===== src/rtl/seg7_serial_driver.sv =====
// Serialises the 64-bit active-low segment pattern onto the display shift-register chain.
// Every output is registered, so the board pins never see combinational glitches.
module seg7_serial_driver #(
   parameter int CLK_DIV = 2,
   parameter int WIDTH   = 64
) (
   input  logic             clk,
   input  logic             rst_n,
   input  logic [WIDTH-1:0] pattern,
   input  logic             refresh,
   output logic             busy,
   output logic             done,
   output logic             seg_clk,
   output logic             seg_dout,
   output logic             seg_latch,
   output logic             seg_clrn
);

   localparam int DW = $clog2(CLK_DIV) + 1;
   localparam int BW = $clog2(WIDTH);

   typedef enum logic [2:0] {IDLE, SHIFT_LO, SHIFT_HI, LATCH, DONE} state_t;

   state_t           state, state_nxt;
   logic [WIDTH-1:0] sreg, sreg_nxt;
   logic [BW-1:0]    bitcnt, bitcnt_nxt;
   logic [DW-1:0]    divcnt, divcnt_nxt;
   logic             pending, pending_nxt;
   logic             phase_end;
   logic             busy_nxt, done_nxt, seg_clk_nxt, seg_dout_nxt, seg_latch_nxt;

   // NOTE: sequential state uses non-blocking assignments so every flop samples pre-edge values.
   always_ff @(posedge clk or negedge rst_n) begin
      if (!rst_n) begin
         state     <= IDLE;
         sreg      <= '0;
         bitcnt    <= '0;
         divcnt    <= '0;
         pending   <= 1'b0;
         busy      <= 1'b0;
         done      <= 1'b0;
         seg_clk   <= 1'b0;
         seg_dout  <= 1'b0;
         seg_latch <= 1'b0;
         seg_clrn  <= 1'b0;
      end else begin
         state     <= state_nxt;
         sreg      <= sreg_nxt;
         bitcnt    <= bitcnt_nxt;
         divcnt    <= divcnt_nxt;
         pending   <= pending_nxt;
         busy      <= busy_nxt;
         done      <= done_nxt;
         seg_clk   <= seg_clk_nxt;
         seg_dout  <= seg_dout_nxt;
         seg_latch <= seg_latch_nxt;
         seg_clrn  <= 1'b1;
      end
   end

   assign phase_end = (divcnt == DW'(CLK_DIV - 1));

   // NOTE: every variable gets a default at the top so no latch is inferred on untaken paths.
   always_comb begin
      state_nxt   = state;
      sreg_nxt    = sreg;
      bitcnt_nxt  = bitcnt;
      divcnt_nxt  = divcnt;
      pending_nxt = pending | (refresh && (state != IDLE));
      case (state)
         IDLE: begin
            if (refresh || pending) begin
               sreg_nxt    = pattern;
               bitcnt_nxt  = BW'(WIDTH - 1);
               divcnt_nxt  = '0;
               pending_nxt = 1'b0;
               state_nxt   = SHIFT_LO;
            end
         end
         SHIFT_LO: begin
            if (phase_end) begin
               divcnt_nxt = '0;
               state_nxt  = SHIFT_HI;
            end else begin
               divcnt_nxt = divcnt + DW'(1);
            end
         end
         SHIFT_HI: begin
            if (phase_end) begin
               divcnt_nxt = '0;
               sreg_nxt   = sreg << 1;
               if (bitcnt == '0) begin
                  state_nxt = LATCH;
               end else begin
                  bitcnt_nxt = bitcnt - BW'(1);
                  state_nxt  = SHIFT_LO;
               end
            end else begin
               divcnt_nxt = divcnt + DW'(1);
            end
         end
         LATCH: begin
            if (phase_end) begin
               divcnt_nxt = '0;
               state_nxt  = DONE;
            end else begin
               divcnt_nxt = divcnt + DW'(1);
            end
         end
         DONE:    state_nxt = IDLE;
         default: state_nxt = IDLE;
      endcase
   end

   // Outputs are decoded from the next state and registered alongside it.
   always_comb begin
      busy_nxt      = state_nxt inside {SHIFT_LO, SHIFT_HI, LATCH};
      done_nxt      = (state_nxt == DONE);
      seg_clk_nxt   = (state_nxt == SHIFT_HI);
      seg_latch_nxt = (state_nxt == LATCH);
      seg_dout_nxt  = 1'b0;
      if (state_nxt inside {SHIFT_LO, SHIFT_HI}) begin
         seg_dout_nxt = sreg_nxt[WIDTH-1];
      end
   end

endmodule


===== config.mk =====
export PLATFORM = asap7
export DESIGN_NAME = seg7_serial_driver
export DESIGN_NICKNAME = d
export VERILOG_FILES = /design/src/rtl/seg7_serial_driver.sv
export SDC_FILE = /design/constraint.sdc
export NUM_CORES = 1
export LEC_CHECK = 0
export BUFFER_PORTS_ARGS = -buffer_cell BUFx2_ASAP7_75t_R
export CORE_AREA = 1 1 13.1 13.3
export CORNER = TC
export DETAILED_ROUTE_END_ITERATION = 12
export DIE_AREA = 0 0 14.1 14.3
export GPL_ROUTABILITY_DRIVEN = 1
export PLACE_DENSITY_LB_ADDON = 0.3
export REMOVE_ABC_BUFFERS = 1
export SYNTH_ARGS = -nofsm -noshare
export SYNTH_HDL_FRONTEND = slang
export SYNTH_SLANG_ARGS = --single-unit

===== constraint.sdc =====
# times in ps, capacitances in fF
create_clock -name clk -period 260 [get_ports clk]
set_input_delay 26 -clock clk [delete_from_list [all_inputs] [get_ports clk]]
set_output_delay 26 -clock clk [all_outputs]
set_load 5 [all_outputs]

==> flow_summary.toml, run 1 <==
[run_status]
status = "finished, violations left"
violations = "hold timing, setup timing"

[floorplanning]
die_h_um = 14.3
die_x_um = 14.1
io_pins = 73
core-area_um2 = 146
start_util = 0.388
die_area_um2 = 202
rows = 45

[timing]
clock_skew_ps = 3.89
period_share = 1.00
rsz0062_at_grt = "true"
setup_viol = 1
period_minus_slack_ps = 261
maxSlewViolCount = 0
whs_ps = -4.89
setup_ws_ps = -0.831
worstMarginPinSlew_ps = 188
hold_viol_final = 3
slew_headroom = 0.413
max_freq_mhz = 3830

[worst_setup_path]
cp.arrival_ps = 321
cp.required_ps = 320
critPathMaxFanout = 6
critPathLaunchType = "flop"
path_cells = "AND3x2 > OAI21x1 > AO32x1 > BUFx6f > OR3x1 > AO21x1"
critPathKind = "reg2reg"
slowest_delay_ps = 80
crit_slowest_cell = "DFFASRHQNx1"
crit_path_end_kind = "flop"

[synth]
ys_types = 26
synth-compound-area-share = 0.204
synth_comb_area_leader = "compound AO/OA/AOI/OAI gates"
synth-seq-area-share = 0.541
synth_area_leaders = "DFFASRHQNx1 (54%), AO221x1 (16%), AND3x1 (10%)"
yosys_most_used_dff = "DFFASRHQNx1"
synth-adder-area-share = 0
netlist_instances = 373
syn_area_per_cell_um2 = 0.152
synth_common_cells = "INVx1 (82), DFFASRHQNx1 (81), AND3x1 (68)"
yosysMostFrequentCell = "INVx1"
yosys.area.top_type = "DFFASRHQNx1"
synthArstFlopShare = 1.00
yosys_warnings = 1
synth-seq-cells = 81
yosys.area.top_type_share = 0.541
synthSimpleGateAreaFrac = 0.143
netlist_area_um2 = 56.7
synth-xor-area-share = 0

[cells_and_area]
num-nets-final = 734
antenna-diode-count = 0
post-route-util = 0.551
syn2layout_area_growth_pct = 42.1
n_fill_cell = 772
drive_gt1_frac = 0.400
finalNonFillerCells = 762

[global_route]
first_global_vias = 4590
grt_max_degree = 82
grt_pass1_wl_um = 2050
grt_use_total = 0.0776
overflow = 0

[drt]
dr.pass1.iters = 4
drt-initial-drc-count = 176
route.detailed.drc = 0
ant_nets = 0
routedWlPerCell_um = 1.63
totalWireLength_um = 1240
vias = 4743
vias_per_cell = 6.22

[clock_tree]
tritoncts = "built"
clk_pin_slew_ps = 24
clk_latency_ps = 64
cts_made_buffers = 9
clock-sinks = 81
cts-root-buf = "BUFx4"
htree_levels = 3
cts_buffer_depth = 2

[placement]
dp_cells = 612
place_hpwl_um = 791
port_buffers = 72
place.gp.congestion = 0.532

[hold_path]
hp-class = "in2async"

[power_and_ir_drop]
power_density_nw_per_um2 = 7740
ir_drop_v = 0.00227
leakagePower_nw = 58.3

[flow_run]
max-cap-violations = 0
logic make-up after synthesis:
| family | after synthesis |
|---|---|
| simple gates | 91 |
| buf+inv | 116 |
| compound gates | 84 |
| other cells | 1 |
| flops | 81 |
stage by stage:
step | power, mW | instance area, um2 | setup TNS, ps | setup WS [ps]
floorplan | 0.329 | 57.7 | -8849 | -190
global placement | 0.358 | 68.5 | -130 | -7.79
detailed placement | 0.358 | 68.5 | -344 | -9.80
CTS | 0.626 | 79.7 | -3.24 | -2.60
global route | 0.646 | 80.6 | -62.1 | -3.60
finish | 0.624 | 80.6 | -0.831 | -0.831
sequential cells by signal (all words and copies together) (netlist names):
| name | cells |
|---|---|
| pending | 1 |
| bitcnt | 6 |
| seg_latch | 1 |
| done | 1 |
| seg_dout | 1 |
| seg_clk | 1 |
| sreg | 64 |
| divcnt | 2 |
| seg_clrn | 1 |
| state | 2 |
| busy | 1 |
power breakdown:
part / total, mW / internal (mW) / switching, mW
registers: 0.284 / 0.280 / 0.00384
clock network: 0.241 / 0.113 / 0.128
logic: 0.0991 / 0.0564 / 0.0427
total: 0.624 / 0.450 / 0.174
worst max-delay path, delay by kind of cell (launching register included):
kind / cells / cell delay (ps)
AND/OR/NAND/NOR: 2 / 71
flip-flops: 1 / 80
AO/OA/AOI/OAI: 3 / 79
buffers and inverters: 1 / 26
path summary, 6_finish.rpt:
| kind | start | slack [ps] | depth (start not counted) | endpoint |
|---|---|---|---|---|
| max | done | -0.8 | 6 | bitcnt[2] |
| min | rst_n | -5 | 3 | state[0] |
| max reg2reg | done | -0.8 | 6 | bitcnt[2] |
| min reg2reg | pending | 59 | 1 | pending |
| max in group asynchronous | rst_n | 202 | 3 | sreg[37] |
| min in group clk | refresh | 3 | 4 | pending |
layout by cell type (no fill, tap or decap), drive strengths merged:
| cell type | instances |
|---|---|
| TIEHI | 82 |
| AND2 | 2 |
| OA31 | 1 |
| OR4 | 2 |
| AND5 | 3 |
| AND3 | 68 |
| AO21 | 3 |
| BUF | 248 |
| OAI21 | 4 |
| OAI22 | 1 |
| OA21 | 7 |
| AO32 | 1 |
| AO221 | 63 |
| NOR2 | 2 |
| AND4 | 2 |
| OR3 | 4 |
| OR2 | 3 |
| OR5 | 1 |
| DFFASRHQN | 81 |
| NAND2 | 4 |
| OA211 | 1 |
| INV | 86 |
| AOI21 | 3 |
layer usage:
metal / wire, um / track usage
M6: 0 / 0
M5: 57 / 0.0336
M7: 0 / 0
M3: 622 / 0.158
M4: 107 / 0.0212
M2: 453 / 0.167
area by class of cell:
type	count	area [um2]	area share
sequential	81	30.7	0.381
tap	90	2.62	0.0325
clock buffer	13	1.55	0.0192
inverter	83	3.67	0.0456
tie	82	3.59	0.0445
multi-input combinational	175	19.9	0.247
clock inverter	3	0.262	0.00325
timing repair buffer	235	18.3	0.227
timing repair:
item,CTS,global route
gates resized for setup,8,3
hold buffers,122,7
pin swaps,2,5
cloned,1,0
endpoints found under the hold margin,146,7
setup buffers,1,3
endpoints found under the setup margin,65,49
Note: power is estimated with default switching activity, not from simulation.
==> run 2, diff against run 1 <==
--- a/config.mk
+++ b/config.mk
@@ -5,11 +5,12 @@
 export SDC_FILE = /design/constraint.sdc
 export NUM_CORES = 1
 export LEC_CHECK = 0
+export ABC_AREA = 1
 export BUFFER_PORTS_ARGS = -buffer_cell BUFx2_ASAP7_75t_R
-export CORE_AREA = 1 1 13.1 13.3
+export CORE_AREA = 1 1 13.7 13.9
 export CORNER = TC
 export DETAILED_ROUTE_END_ITERATION = 12
-export DIE_AREA = 0 0 14.1 14.3
+export DIE_AREA = 0 0 14.7 14.9
 export GPL_ROUTABILITY_DRIVEN = 1
 export PLACE_DENSITY_LB_ADDON = 0.3
 export REMOVE_ABC_BUFFERS = 1
==> run 2 against run 1 <==
The flow now finishes without violations; register-to-register slack better by 4 ps; count of clock-buffer cells in the layout up 1; non-clock buffer count down 91; highest routed layer unchanged; flip-flop and latch count unchanged; clock skew down 0.087 ps; combinational power down 52%; first-iteration DRC count down 4.5%; die area up 8.6%; utilization down 5.0 points; routed wire length down 2.6%; synthesized cell count up 20%; critical path type unchanged.
==> flow_summary.toml, run 2 <==
[clock_tree]
clock-sinks = 81
clk_pin_slew_ps = 24
cts_made_buffers = 9
htree_levels = 3
clk_latency_ps = 64
cts_buffer_depth = 2
cts-root-buf = "BUFx4"
tritoncts = "built"

[synth]
netlist_instances = 449
yosysMostFrequentCell = "NOR2x1"
yosys_warnings = 1
yosys_most_used_dff = "DFFASRHQNx1"
yosys.area.top_type_share = 0.486
ys_types = 24
synthArstFlopShare = 1.00
netlist_area_um2 = 63.2
synth_area_leaders = "DFFASRHQNx1 (49%), NOR2x1 (18%), AND3x1 (8.9%)"
yosys.area.top_type = "DFFASRHQNx1"
synth_common_cells = "NOR2x1 (131), DFFASRHQNx1 (81), AND3x1 (64)"
synth-seq-area-share = 0.486
syn_area_per_cell_um2 = 0.141
synth-seq-cells = 81

[cells_and_area]
largestRegisters = "sreg x64, bitcnt x6"
n_fill_cell = 854
final_common_cell = "NOR2x1"
design_area_um2 = 80.4
antenna-diode-count = 0
drive_gt1_frac = 0.265
final_cell_mix = "NOR2x1 (131), BUFx2 (120), TIEHIx1 (82)"
top_register = "sreg"
num-nets-final = 723
syn2layout_area_growth_pct = 27.2
finalNonFillerCells = 754
largest_reg_flops = 64

[worst_setup_path]
rr_endpoint = "sreg[27]"
critPathMaxFanout = 65
crit_path_end_kind = "flop"
cp.required_ps = 319
critPathKind = "reg2reg"
r2r-start = "done"
rrSetupSlack_ps = 3
critPathLaunchType = "flop"
cp.arrival_ps = 316
r2r_cells = 5

[hold_path]
hold_depth = 3
min-delay-start = "pattern[25]"
holdPathEnd = "sreg[25]"
hp-class = "in2reg"

[floorplanning]
die_x_um = 14.7
die_h_um = 14.9
die_area_um2 = 219
rows = 47
start_util = 0.394
io_pins = 73
core-area_um2 = 160

[power_and_ir_drop]
leakagePower_nw = 66.6
power_density_nw_per_um2 = 6270
finalPower_uw = 504
ir_drop_v = 0.00211

[timing]
period_share = 0.988
hold_viol_final = 0
maxSlewViolCount = 0
rsz0062_at_grt = "true"
slew_headroom = 0.650
clock_skew_ps = 3.80
max_freq_mhz = 3890
whs_ps = 3.35
setup_viol = 0
setup_ws_ps = 3.07
worstMarginPinSlew_ps = 112
period_minus_slack_ps = 257

[placement]
port_buffers = 72
place.gp.congestion = 0.520
pre_cts_ws_ps = -1.90
dpl_cell_area_um2 = 74.5
dp_cells = 688
place_hpwl_um = 809

[global_route]
grt_max_degree = 71
grt_pass1_wl_um = 1980
overflow = 0
grt_use_total = 0.0695
first_global_vias = 4219

[run_status]
status = "finished clean"

[drt]
route.detailed.drc = 0
drt-initial-drc-count = 168
routedWlPerCell_um = 1.60
dr.pass1.iters = 3
totalWireLength_um = 1210
vias_per_cell = 6.08
vias = 4588
ant_nets = 0

[flow_run]
max-cap-violations = 0
-- run 2: timing repair --
action / CTS / global route
pin swaps: 0 / 1
setup buffers: 1 / 3
hold endpoints to repair: 34 / 21
hold buffers: 26 / 21
gates resized for setup: 0 / 6
setup endpoints to repair: 53 / 57
-- run 2: report_power, final --
part	internal, mW	total (mW)	switching, mW
Combinational	0.0231	0.0474	0.0242
Sequential	0.209	0.209	0.0000598
Clock	0.125	0.248	0.123
-- run 2: final cells by class --
class / count / area (um2) / share of cell area
Clock inverter: 1 / 0.0729 / 0.000907
Tie cell: 82 / 3.59 / 0.0446
Inverter: 25 / 1.09 / 0.0136
Clock buffer: 14 / 1.75 / 0.0218
Sequential cell: 81 / 30.7 / 0.382
Multi-Input combinational cell: 313 / 28.6 / 0.356
Tap cell: 94 / 2.74 / 0.0341
Timing Repair Buffer: 144 / 11.8 / 0.147
-- run 2: cells by family (layout without fill, tap and decap cells) --
family          count (synthesis)  count (layout)  synth area share
simple gates                  290             290             0.412
flops                          81              81             0.486
buf+inv                        54             184            0.0609
compound gates                 22              22            0.0383
other cells                     1              82          0.000692
xor+xnor                        1               1           0.00254
-- run 2: worst max-delay path by stage --
| stage | end | start | slack, ps |
|---|---|---|---|
| final | sreg[27] | done | 3 |
| after global routing | divcnt[0] | done | -2 |
| after CTS | divcnt[0] | state[0] | 0.2 |
| after detailed placement | divcnt[0] | done | -2 |
| after global placement | divcnt[0] | done | -0.1 |
| after floorplan | bitcnt[0] | done | -306 |
-- run 2: worst max-delay path, stage by stage (launching register included) --
cell and delay (ps):
DFFASRHQNx1 72, NAND2x2 29, NOR2x2 19, BUFx10 37, AND3x1 34, OR3x1 29
-- run 2: layer usage --
| layer | global-route usage | routed length [um] |
|---|---|---|
| M6 | 0 | 0 |
| M3 | 0.126 | 560 |
| M4 | 0.0204 | 100 |
| M7 | 0 | 0 |
| M2 | 0.165 | 489 |
| M5 | 0.0322 | 57 |
-- run 2: through the flow --
step | utilization | setup TNS (ps)
after floorplan | - | -19053
after global placement | 0.464 | -0.127
after detailed placement | 0.464 | -1.90
after CTS | 0.488 | 0
after global routing | 0.501 | -2.76
final | 0.501 | 0
==> run 3, diff against run 2 <==
==> constraint.sdc (replaced) <==
# times in ps, capacitances in fF
create_clock -name clk -period 280 [get_ports clk]
set_input_delay 28 -clock clk [delete_from_list [all_inputs] [get_ports clk]]
set_output_delay 28 -clock clk [all_outputs]
set_load 5 [all_outputs]
==> run 3 against run 2 <==
Fmax decreased by 5.9%; final cell count decreased by 3.8%; flip-flop and latch count unchanged; clock power decreased by 9.7%; largest cell class unchanged.
==> flow_summary.toml, run 3 (synthesis gave the netlist of run 2 again) <==
[timing]
hold_viol_final = 0
setup_ws_ps = 6.95
rsz0062_at_grt = "false"
maxSlewViolCount = 0
setup_viol = 0
worstMarginPinSlew_ps = 110
period_share = 0.975
tns_ps = 0
max_freq_mhz = 3660
slew_headroom = 0.656
period_minus_slack_ps = 273
clock_skew_ps = 4.35

[clock_tree]
htree_levels = 3
clk_pin_slew_ps = 23
cts_made_buffers = 9
tritoncts = "built"
clock-sinks = 81
cts_buffer_depth = 2
clk_latency_ps = 65
cts-root-buf = "BUFx4"

[run_status]
status = "finished clean"

[cells_and_area]
syn2layout_area_growth_pct = 23.1
final_cell_mix = "NOR2x1 (131), BUFx2 (100), TIEHIx1 (82)"
post-route-util = 0.485
final_common_cell = "NOR2x1"
largest_reg_flops = 64
design_area_um2 = 77.8
top_register = "sreg"
drive_gt1_frac = 0.231
largestRegisters = "sreg x64, bitcnt x6"
antenna-diode-count = 0
num-nets-final = 693
finalNonFillerCells = 725

[worst_setup_path]
critPathKind = "reg2reg"
r2r_cells = 7
critPathMaxFanout = 28
critPathLaunchType = "flop"
startpoint = "done"
r2r-start = "done"
crit_path_end_kind = "flop"
cp.arrival_ps = 320
cp.required_ps = 326

[hold_path]
hp-class = "in2reg"
hold_depth = 5
min-delay-start = "pattern[63]"

[floorplanning]
start_util = 0.394
io_pins = 73
rows = 47
die_h_um = 14.9
core-area_um2 = 160
die_x_um = 14.7
die_area_um2 = 219

[power_and_ir_drop]
leakagePower_nw = 62.4
power_density_nw_per_um2 = 5880
ir_drop_v = 0.00177

[drt]
vias_per_cell = 6.16
vias = 4464
totalWireLength_um = 1220
dr.pass1.iters = 4
route.detailed.drc = 0
ant_nets = 0
routedWlPerCell_um = 1.68
drt-initial-drc-count = 129

[placement]
dpl_cell_area_um2 = 74.0
place_hpwl_um = 839
dp_cells = 683
place.gp.congestion = 0.537
pre_cts_ws_ps = 12.9
port_buffers = 72

[global_route]
grt_pass1_wl_um = 1990
first_global_vias = 4194
overflow = 0
grt_max_degree = 66
grt_use_total = 0.0702

[flow_run]
max-cap-violations = 0
[run 3: path summary, 6_finish.rpt]
path	end	slack, ps
max	sreg[46]	7
min	sreg[63]	3
max reg2reg	sreg[46]	7
min reg2reg	sreg[0]	58
max in group asynchronous	sreg[45]	190
min in group asynchronous	done	7
[run 3: critical path, cell delays in order (launching register included)]
cell,delay [ps]
DFFASRHQNx1,76
NAND2x2,32
NOR2x2,21
NAND2x2,19
NAND2x2,22
BUFx10,38
NOR2x1,18
OR3x1,18
[run 3: cell type report]
type                       instances  area, um2
clock buffer                      15       1.72
inverter                          25       1.09
fill                             852       82.6
tap                               94       2.74
tie                               82       3.59
multi-input combinational        313       28.6
timing repair buffer             114       9.26
sequential                        81       30.7
clock inverter                     1     0.0729
[run 3: per-stage QoR]
stage               power (mW)  hold WS [ps]
floorplan                0.209          6.84
global placement         0.233          51.5
detailed placement       0.233          51.2
CTS                      0.456        0.0386
global route             0.473        0.0827
finish                   0.457          2.66
[run 3: power by group]
group | leakage (nW) | internal (mW) | switching [mW] | total, mW
clock | 2.21 | 0.111 | 0.113 | 0.224
combinational | 48.3 | 0.0177 | 0.0212 | 0.0390
sequential | 11.9 | 0.194 | 0.0000559 | 0.194
[run 3: repair_timing]
item,4_1_cts,5_1_grt
setup buffers,0,1
endpoints found under the hold margin,27,20
resized for setup,0,1
hold buffers,5,20
endpoints found under the setup margin,0,14
[run 3: per-layer routing]
layer / global-route usage / routed length [um] / up-vias
M7: 0 / 0 / -
M6: 0 / 0 / 0
M5: 0.0316 / 55 / 0
M4: 0.0189 / 95 / 50
M3: 0.133 / 579 / 235
M2: 0.163 / 489 / 2454
M1: - / - / 1725
